[config.mk]
export PLATFORM = ihp-sg13g2
export DESIGN_NAME = button_debouncer
export DESIGN_NICKNAME = d
export VERILOG_FILES = /design/src/rtl/button_debouncer.sv
export SDC_FILE = /design/constraint.sdc
export NUM_CORES = 1
export LEC_CHECK = 0
export ABC_AREA = 1
export ABC_CLOCK_PERIOD_IN_PS = 1400
export BUFFER_PORTS_ARGS = -buffer_cell sg13g2_buf_2
export CAP_MARGIN = 10
export CELL_PAD_IN_SITES_DETAIL_PLACEMENT = 1
export CELL_PAD_IN_SITES_GLOBAL_PLACEMENT = 1
export CORE_MARGIN = 20
export CORE_UTILIZATION = 30
export CTS_BUF_LIST = sg13g2_buf_4
export CTS_CLUSTER_DIAMETER = 80
export DETAILED_ROUTE_END_ITERATION = 7
export GPL_ROUTABILITY_DRIVEN = 0
export MAX_ROUTING_LAYER = Metal4
export PLACE_DENSITY = 0.55
export SYNTH_ARGS = -nofsm -noshare
export SYNTH_HDL_FRONTEND = slang
export SYNTH_SLANG_ARGS = --single-unit
[constraint.sdc]
create_clock -name CLK -period 1.4 [get_ports CLK]
set_clock_uncertainty 0.1 [all_clocks]
set_input_delay 0.07 -clock CLK [delete_from_list [all_inputs] [get_ports CLK]]
set_output_delay 0.07 -clock CLK [all_outputs]
set_load 0.02 [all_outputs]
[src/rtl/button_debouncer.sv]
// Synchronizes a raw, bouncing button input and debounces it into a registered level
// with single-cycle RISE/FALL pulses for driving a downstream enabled flip-flop.
module button_debouncer #(
    parameter int STABLE_CYCLES = 50000,
    parameter int CNT_W         = 16
) (
    input  logic CLK,
    input  logic RESET,
    input  logic BTN,
    output logic LEVEL,
    output logic RISE,
    output logic FALL
);

    localparam logic [1:0] IDLE_LOW  = 2'd0;
    localparam logic [1:0] WAIT_HIGH = 2'd1;
    localparam logic [1:0] IDLE_HIGH = 2'd2;
    localparam logic [1:0] WAIT_LOW  = 2'd3;

    localparam logic [CNT_W-1:0] STABLE_CNT = CNT_W'(STABLE_CYCLES);
    localparam logic [CNT_W-1:0] CNT_ONE    = CNT_W'(1);

    logic             r_s1;
    logic             r_s2;
    logic [1:0]       r_state;
    logic [CNT_W-1:0] r_cnt;
    logic             r_level;
    logic             r_rise;
    logic             r_fall;

    logic [1:0]       w_stateNext;
    logic [CNT_W-1:0] w_cntNext;
    logic             w_levelNext;
    logic             w_riseNext;
    logic             w_fallNext;

    // BTN is asynchronous to CLK; only the second flop is safe to use.
    always_ff @(posedge CLK or negedge RESET) begin
        if (!RESET) begin
            r_s1 <= 1'b0;
            r_s2 <= 1'b0;
        end else begin
            r_s1 <= BTN;
            r_s2 <= r_s1;
        end
    end

    always_comb begin
        w_stateNext = r_state;
        w_cntNext   = r_cnt;
        w_levelNext = r_level;
        w_riseNext  = 1'b0;
        w_fallNext  = 1'b0;
        case (r_state)
            IDLE_LOW: begin
                w_levelNext = 1'b0;
                if (r_s2) begin
                    w_stateNext = WAIT_HIGH;
                    w_cntNext   = CNT_ONE;
                end else begin
                    w_cntNext   = '0;
                end
            end
            WAIT_HIGH: begin
                w_levelNext = 1'b0;
                if (!r_s2) begin
                    w_stateNext = IDLE_LOW;
                    w_cntNext   = '0;
                end else if (r_cnt == STABLE_CNT) begin
                    w_stateNext = IDLE_HIGH;
                    w_cntNext   = '0;
                    w_levelNext = 1'b1;
                    w_riseNext  = 1'b1;
                end else begin
                    w_cntNext   = r_cnt + CNT_ONE;
                end
            end
            IDLE_HIGH: begin
                w_levelNext = 1'b1;
                if (!r_s2) begin
                    w_stateNext = WAIT_LOW;
                    w_cntNext   = CNT_ONE;
                end else begin
                    w_cntNext   = '0;
                end
            end
            WAIT_LOW: begin
                w_levelNext = 1'b1;
                if (r_s2) begin
                    w_stateNext = IDLE_HIGH;
                    w_cntNext   = '0;
                end else if (r_cnt == STABLE_CNT) begin
                    w_stateNext = IDLE_LOW;
                    w_cntNext   = '0;
                    w_levelNext = 1'b0;
                    w_fallNext  = 1'b1;
                end else begin
                    w_cntNext   = r_cnt + CNT_ONE;
                end
            end
            default: begin
                w_stateNext = IDLE_LOW;
                w_cntNext   = '0;
                w_levelNext = 1'b0;
            end
        endcase
    end

    // Level and pulses are registered so downstream logic sees glitch-free signals.
    always_ff @(posedge CLK or negedge RESET) begin
        if (!RESET) begin
            r_state <= IDLE_LOW;
            r_cnt   <= '0;
            r_level <= 1'b0;
            r_rise  <= 1'b0;
            r_fall  <= 1'b0;
        end else begin
            r_state <= w_stateNext;
            r_cnt   <= w_cntNext;
            r_level <= w_levelNext;
            r_rise  <= w_riseNext;
            r_fall  <= w_fallNext;
        end
    end

    assign LEVEL = r_level;
    assign RISE  = r_rise;
    assign FALL  = r_fall;

endmodule

==> results of run 1 <==
## per-layer routing
layer,part of all wire,track usage
Metal4,0,0
Metal2,0.57,0.0733
Metal5,0,-
Metal3,0.43,0.0477
## power by group
part	switching [W]	total (W)	internal, W
sequential	0.00000365	0.000896	0.000892
combinational	0.0000174	0.0000260	0.00000860
clock	0.000137	0.000271	0.000134
## cells by family (layout without fill, tap and decap cells)
| group | after synthesis | count (layout) | synth area share |
|---|---|---|---|
| simple gates | 62 | 62 | 0.306 |
| xor+xnor | 1 | 1 | 0.00805 |
| compound gates | 3 | 3 | 0.0151 |
| flops | 23 | 23 | 0.625 |
| buf+inv | 15 | 38 | 0.0463 |
## what timing repair did
action | 4_1_cts | 5_1_grt
hold endpoints to repair | 1 | 0
gates resized for setup | 0 | 5
endpoints found under the setup margin | 0 | 3
setup buffers | 0 | 3
hold buffers | 1 | 0
## sequential cells by signal, indices dropped and copies added, names as in the netlist
signal / flops
r_cnt: 16
r_state: 2
r_s1: 1
RISE: 1
FALL: 1
r_s2: 1
LEVEL: 1
## layout make-up
class,count,area [sq um]
Timing Repair Buffer,17,142
Fill cell,393,3520
Clock inverter,1,5.44
Clock buffer,5,72.6
Inverter,15,83.5
Multi-Input combinational cell,66,597
Sequential cell,23,1130
## through the flow
step	cells	hold slack (ns)
after floorplan	104	0.00223
after global placement	117	0.0609
after detailed placement	117	0.0625
after CTS	124	0.00643
after global routing	127	0.000606
final	127	0.00697
## path summary, 6_finish.rpt
path                                          from                  end  slack, ns  cells past startpoint
worst max-delay path            r_cnt[1]$_DFF_PN0_  r_cnt[15]$_DFF_PN0_       0.08                      9
worst max register to register  r_cnt[1]$_DFF_PN0_  r_cnt[15]$_DFF_PN0_       0.08                      9
min in group CLK                    r_s1$_DFF_PN0_       r_s2$_DFF_PN0_       0.10                      0
worst min register to register      r_s1$_DFF_PN0_       r_s2$_DFF_PN0_       0.10                      0
max in group asynchronous                    RESET   r_cnt[5]$_DFF_PN0_       0.90                      2
worst min-delay path                         RESET  r_cnt[13]$_DFF_PN0_      0.007                      1
## cell usage after synthesis
cell | instances | area share
nand2_1 | 9 | 0.036
nor4_1 | 2 | 0.012
inv_2 | 1 | 0.0040
nand2_2 | 2 | 0.012
nor3_2 | 3 | 0.027
and2_1 | 3 | 0.015
nand4_1 | 2 | 0.012
nand2b_2 | 1 | 0.0080
o21ai_1 | 3 | 0.015
nor3_1 | 14 | 0.070
inv_1 | 14 | 0.042
nand2b_1 | 1 | 0.0050
nor2b_2 | 1 | 0.0070
nor2b_1 | 2 | 0.010
xnor2_1 | 1 | 0.0080
nand3_1 | 2 | 0.010
dfrbpq_1 | 23 | 0.62
nor2_1 | 20 | 0.080
## worst max-delay path: cells and delay by family (launching register included)
kind | cells | cell delay [ns]
simple gates | 9 | 0.92
flops | 1 | 0.20
==> results.ini, run 1 <==
[outcome]
status=completed

[setup_path]
path_class=reg -> reg
arrival_ns=1.29
startpoint_type=flop
cp_common_cell=nor3_2
end_kind=flop
crit_chain=nand2_2 > nor3_2 > nand4_1 > nor3_2 > nand3_1 > nor3_2 > nand2_2 > nand2b_2 > nor2b_2
cp_slowest_cell=dfrbpq_2
cpPeakStageDelay_ns=0.20
worstPathRequired_ns=1.37
path_max_fanout=4

[sta]
fin_ws_ns=0.0791
slew_headroom=0.908
fin_crit_ns=1.32
setup_tns_ns=0
grt_setup_unrepaired=yes
fmax_ghz=0.757
final-max-slew-violation-count=0
setup_viol=0
worst_pin_slew_ns=0.232
hold_violations=0
post-route-period-util=0.943
drv_fanout=0

[global_route]
antenna_found_initial=0
grt-ovfl-total=0
grt_max_degree=9
grt_pass1_wl_mm=4.51
grt_usage=0.0410
grt_pass1_vias=805

[cells_and_area]
diodes=0
final_cell_mix=dfrbpq_1 (19), nor2_1 (19), inv_1 (15)
fin_area_sq_um=2030
final_util=0.366
layout-drive-gt1-share=0.181
layout.nets=131
area_growth_pct=12.8

[cts]
cts_tree=built
numCtsBuffers=5
cts_htree_levels=2
cts_sinks=23
path_clk_slew_ns=0.05
clk_latency_ns=0.19
clk_path_buf_depth=2
cts-root-buf=buf_4

[synth]
ys_seq_area_frac=0.625
syn_nets=107
synth-seq-cells=23
syn_inst=104
postSynthAreaPerCell_sq_um=17.3
syn_area_sq_um=1800
yosysWarnings=1
synth_cell_types=18

[drt]
ant_nets=0
drt_iter0_drc=30
wl_per_cell_um=21.4
drc=0
wl_metal3_mm=1.16
drtPass1Iterations=4
vias=721
wl_metal2_mm=1.56
viasPerCell=5.68
wirelength_mm=2.72
wl_metal4_um=0

[floorplan]
dieArea_sq_um=13800
start_util=0.325
num_io_pins=6
num_rows=19
die_w_um=118
coreArea_sq_um=5550
taps=0
die_h_um=118

[hold_path]
hold_path.class=in -> async

[power]
p_leak_nw=216
vdd_drop_max_mv=5.17
power_density_nw_per_um2=586
total_power_w=0.00119

[placed_design]
dp_hpwl_mm=2.11
dpl_cell_area_sq_um=1910
port_buffers=5
post-place-ws_ns=0.0547

[run]
max_cap_violations=0

Note: power is estimated with default switching activity, not from simulation.
==> run 2, diff against run 1 <==
--- a/config.mk
+++ b/config.mk
@@ -5,7 +5,6 @@
 export SDC_FILE = /design/constraint.sdc
 export NUM_CORES = 1
 export LEC_CHECK = 0
-export ABC_AREA = 1
 export ABC_CLOCK_PERIOD_IN_PS = 1400
 export BUFFER_PORTS_ARGS = -buffer_cell sg13g2_buf_2
 export CAP_MARGIN = 10
@@ -18,7 +17,8 @@
 export DETAILED_ROUTE_END_ITERATION = 7
 export GPL_ROUTABILITY_DRIVEN = 0
 export MAX_ROUTING_LAYER = Metal4
-export PLACE_DENSITY = 0.55
+export PLACE_DENSITY = 0.54
+export SLEW_MARGIN = 20
 export SYNTH_ARGS = -nofsm -noshare
 export SYNTH_HDL_FRONTEND = slang
 export SYNTH_SLANG_ARGS = --single-unit
==> results.ini, run 2 <==
[setup_path]
r2r_end=LEVEL$_DFF_PN0_
cp-startpoint=r_cnt[10]$_DFF_PN0_
r2r_cells=4
crit_chain=nor4_1 > nand4_1 > nor3_2 > mux2_1
path_class=reg -> reg
end_kind=flop
worstReg2RegStart=r_cnt[10]$_DFF_PN0_
startpoint_type=flop
worstPathRequired_ns=1.37
crit_end=LEVEL$_DFF_PN0_
cp_slowest_cell=dfrbpq_1
path_max_fanout=6
r2r_slack_ns=0.15
cpPeakStageDelay_ns=0.23
arrival_ns=1.22

[cells_and_area]
layout.nets=126
final_cell_mix=dfrbpq_1 (23), nor2_1 (16), xnor2_1 (10)
top_regs=r_cnt: 16 flops, r_state: 2 flops
area_growth_pct=9.40
layout-drive-gt1-share=0.0984
fill_cells=430
final_common_cell=dfrbpq_1
top_register=r_cnt
fin_area_sq_um=2130
final_util=0.352
largest_reg_flops=16
diodes=0

[power]
total_power_w=0.00119
p_leak_nw=242
vdd_drop_max_mv=1.63
power_density_nw_per_um2=559

[sta]
fmax_ghz=0.801
setup_tns_ns=0
final-max-slew-violation-count=0
setup_viol=0
fin_crit_ns=1.25
post-route-period-util=0.892
slew_headroom=0.892
grt_setup_unrepaired=no
drv_fanout=0
fin_ws_ns=0.151
hold_violations=0
worst_pin_slew_ns=0.270

[global_route]
grt_pass1_wl_mm=4.79
grt-ovfl-total=0
grt_pass1_vias=777
antenna_found_initial=0
grt_usage=0.0422
grt_max_degree=9

[synth]
synth.top_cells.by_count=dfrbpq_1 (23), nor2_1 (16), xnor2_1 (10)
yosysWarnings=1
syn_area_sq_um=1950
synth-seq-cells=23
postSynthAreaPerCell_sq_um=18.8
synth_cell_types=21
yosysTopAreaCell=dfrbpq_1
yosysMostFrequentCell=dfrbpq_1
ys_seq_area_frac=0.578
syn_inst=104
ys.flop_type=dfrbpq_1
syn_nets=107
synth_top_cell_area_share=0.578
synth_area_leaders=dfrbpq_1 (58%), xnor2_1 (7.4%), nor2_1 (6.0%)

[cts]
clk_path_buf_depth=2
postCtsSetupBuffers=0
clk_latency_ns=0.19
numCtsBuffers=5
cts_sinks=23
cts.repair.resized=0
cts_tree=built
cts_hold_buf=1
cts-root-buf=buf_4
cts_htree_levels=2
path_clk_slew_ns=0.05

[drt]
viasPerCell=6.02
drt_iter0_drc=46
wl_per_cell_um=23.9
drtPass1Iterations=4
ant_nets=0
drc=0
vias=734
wirelength_mm=2.92

[outcome]
status=completed

[floorplan]
num_io_pins=6
num_rows=20
die_h_um=121
coreArea_sq_um=6060
taps=0
die_w_um=121
start_util=0.322
dieArea_sq_um=14600

[hold_path]
hold_path.class=in -> async

[placed_design]
dp_hpwl_mm=2.22
dpl_cell_area_sq_um=2040
post-place-ws_ns=0.147
port_buffers=5

[run]
max_cap_violations=0

## run 2: cell count changes in the layout (fill, tap and decap cells not counted), moves of 5 or more
cell     previous run  this run
nand2_1             9         4
xnor2_1             1        10
inv_1              15         5
nor3_1             14         3
## run 2: logic make-up after synthesis
family,Yosys count,share of synthesized area
and+or+nand+nor,55,0.261
DFF,23,0.578
xor gates and xnor gates,14,0.104
AOI/OAI and AO/OA,5,0.0233
buffers and inverters,5,0.0149
muxes,2,0.0186
## run 2: how the worst min path moves through the flow
| stage | endpoint | depth (start not counted) | slack, ns | startpoint |
|---|---|---|---|---|
| 2_1_floorplan | r_s1$_DFF_PN0_ | 0 | 0.002 | BTN |
| 3_3_place_gp | r_s1$_DFF_PN0_ | 1 | 0.06 | BTN |
| 3_5_place_dp | r_s1$_DFF_PN0_ | 1 | 0.06 | BTN |
| 4_1_cts | r_s1$_DFF_PN0_ | 1 | 0.005 | RESET |
| 5_1_grt | r_s1$_DFF_PN0_ | 1 | 0.005 | RESET |
| 6_report | r_s1$_DFF_PN0_ | 1 | 0.01 | RESET |
## run 2: metal layers
metal   global-route usage  wire (um)  up-vias
Metal1                   -          -      410
Metal2              0.0747       1640      322
Metal3              0.0495       1270        2
Metal4                   0          6        0
Metal5                   -          0        -
## run 2: area by class of cell
cell class | count | area, sq um | area share
sequential | 23 | 1130 | 0.528
clock buffer | 5 | 72.6 | 0.0340
multi-input combinational | 76 | 795 | 0.372
clock inverter | 1 | 5.44 | 0.00255
timing repair buffer | 13 | 112 | 0.0527
inverter | 4 | 21.8 | 0.0102
## run 2: through the flow
| stage | cells | hold WS, ns |
|---|---|---|
| after global routing | 122 | 0.00472 |
| final | 122 | 0.00966 |
| after global placement | 115 | 0.0613 |
| after floorplan | 104 | 0.00223 |
| after detailed placement | 115 | 0.0624 |
| after CTS | 122 | 0.00536 |
## run 2: report_power, final
group,total [W],switching [W],internal [W]
Sequential,0.000896,0.00000566,0.000891
Combinational,0.0000267,0.0000169,0.00000977
Clock,0.000271,0.000137,0.000134
## run 2: critical path, delay by kind of cell (launching register included)
family / cells / cell delay [ns]
and+or+nand+nor: 3 / 0.60
muxes: 1 / 0.20
DFF: 1 / 0.23
==> run 3, diff against run 2 <==
--- a/config.mk
+++ b/config.mk
@@ -11,13 +11,13 @@
 export CELL_PAD_IN_SITES_DETAIL_PLACEMENT = 1
 export CELL_PAD_IN_SITES_GLOBAL_PLACEMENT = 1
 export CORE_MARGIN = 20
-export CORE_UTILIZATION = 30
+export CORE_UTILIZATION = 45
 export CTS_BUF_LIST = sg13g2_buf_4
 export CTS_CLUSTER_DIAMETER = 80
 export DETAILED_ROUTE_END_ITERATION = 7
 export GPL_ROUTABILITY_DRIVEN = 0
 export MAX_ROUTING_LAYER = Metal4
-export PLACE_DENSITY = 0.54
+export PLACE_DENSITY = 0.77
 export SLEW_MARGIN = 20
 export SYNTH_ARGS = -nofsm -noshare
 export SYNTH_HDL_FRONTEND = slang
==> results.ini, run 3 (synthesis gave the netlist of run 2 again) <==
[cells_and_area]
layout.nets=125
fill_cells=255
area_growth_pct=9.02
layout-drive-gt1-share=0.0992
final_common_cell=dfrbpq_1
largest_reg_flops=16
diodes=0
top_register=r_cnt
top_regs=r_cnt: 16 flops, r_state: 2 flops
final_cell_mix=dfrbpq_1 (23), nor2_1 (16), xnor2_1 (10)

[global_route]
antenna_found_initial=0
grt_pass1_wl_mm=4.72
grt_usage=0.0565
grt-ovfl-total=0
grt_pass1_vias=811
grt_max_degree=9

[setup_path]
arrival_ns=1.18
r2r_cells=4
path_max_fanout=6
worstReg2RegStart=r_cnt[10]$_DFF_PN0_
worstPathRequired_ns=1.37
r2r_slack_ns=0.19
end_kind=flop
cp-startpoint=r_cnt[10]$_DFF_PN0_
path_class=reg -> reg
startpoint_type=flop
crit_end=LEVEL$_DFF_PN0_
r2r_end=LEVEL$_DFF_PN0_

[outcome]
status=completed

[floorplan]
start_util=0.494
die_h_um=106
die_w_um=106
num_io_pins=6
num_rows=16
coreArea_sq_um=3950
taps=0
dieArea_sq_um=11200

[power]
power_density_nw_per_um2=561
seqPwrFrac=0.752
vdd_drop_max_mv=3.12
internal_power_w=0.00103
power_frac_comb=0.021
switching_share=0.133
p_sw_w=0.000158
p_leak_nw=111
clkPwrFrac=0.226

[sta]
post-route-period-util=0.862
final-max-slew-violation-count=0
drv_fanout=0
setup_viol=0
fin_crit_ns=1.21
slew_headroom=0.893
fin_ws_ns=0.194
fmax_ghz=0.829
grt_setup_unrepaired=no
setup_tns_ns=0
hold_violations=0
worst_pin_slew_ns=0.268

[drt]
viasPerCell=6.32
wirelength_mm=2.82
wl_per_cell_um=23.3
ant_nets=0
drtPass1Iterations=4
drc=0
vias=765
wl_metal3_mm=1.27
wl_metal4_um=21
wl_metal2_mm=1.53
drt_iter0_drc=59

[run]
max_cap_violations=0

[cts]
cts_htree_levels=2
postCtsSetupBuffers=0
clk_latency_ns=0.19
numCtsBuffers=5
cts_tree=built
cts_hold_buf=1
cts.repair.resized=0
cts-root-buf=buf_4
cts_sinks=23
path_clk_slew_ns=0.04
clk_path_buf_depth=2

[placed_design]
dp_hpwl_mm=2.15
port_buffers=5
post-place-ws_ns=0.191

[hold_path]
hold_path.class=in -> async

-- run 3: metal layers --
layer | global-route usage | share of wire
Metal5 | - | 0
Metal4 | 0 | 0.0074
Metal3 | 0.0618 | 0.45
Metal2 | 0.106 | 0.54
-- run 3: power by group through the flow --
stage	sequential (W)	clock (W)	combinational [W]
3_5_place_dp	0.000908	0	0.0000240
2_1_floorplan	0.000907	0	0.0000101
6_report	0.000897	0.000270	0.0000253
4_1_cts	0.000897	0.000277	0.0000259
3_3_place_gp	0.000908	0	0.0000237
5_1_grt	0.000897	0.000304	0.0000286
-- run 3: through the flow --
stage	cells	utilization	power, W	hold slack (ns)	area [sq um]
after detailed placement	114	0.515	0.000932	0.0618	2030
after global routing	121	0.539	0.00123	0.00139	2130
after floorplan	104	-	0.000917	0.00223	1950
after global placement	114	0.515	0.000931	0.0607	2030
after CTS	121	0.539	0.00120	0.00723	2130
final	121	0.539	0.00119	0.00715	2130
-- run 3: final cells by class --
cell class | instances | area (sq um) | area share
Sequential cell | 23 | 1130 | 0.530
Multi-Input combinational cell | 76 | 795 | 0.374
Timing Repair Buffer | 12 | 105 | 0.0495
Clock buffer | 5 | 72.6 | 0.0341
Inverter | 4 | 21.8 | 0.0102
Clock inverter | 1 | 5.44 | 0.00256
-- run 3: worst min path at each step --
stage / startpoint / end / slack (ns) / cells past startpoint
2_1_floorplan: BTN / r_s1$_DFF_PN0_ / 0.002 / 0
3_3_place_gp: BTN / r_s1$_DFF_PN0_ / 0.06 / 1
3_5_place_dp: BTN / r_s1$_DFF_PN0_ / 0.06 / 1
4_1_cts: RESET / r_s1$_DFF_PN0_ / 0.007 / 1
5_1_grt: RESET / r_s1$_DFF_PN0_ / 0.001 / 1
6_report: RESET / r_s1$_DFF_PN0_ / 0.007 / 1
-- run 3: worst max-delay path, cell delays in order (launching register included) --
cell,delay [ns]
dfrbpq_1,0.22
nor4_1,0.17
nand4_1,0.18
nor3_2,0.20
mux2_1,0.21
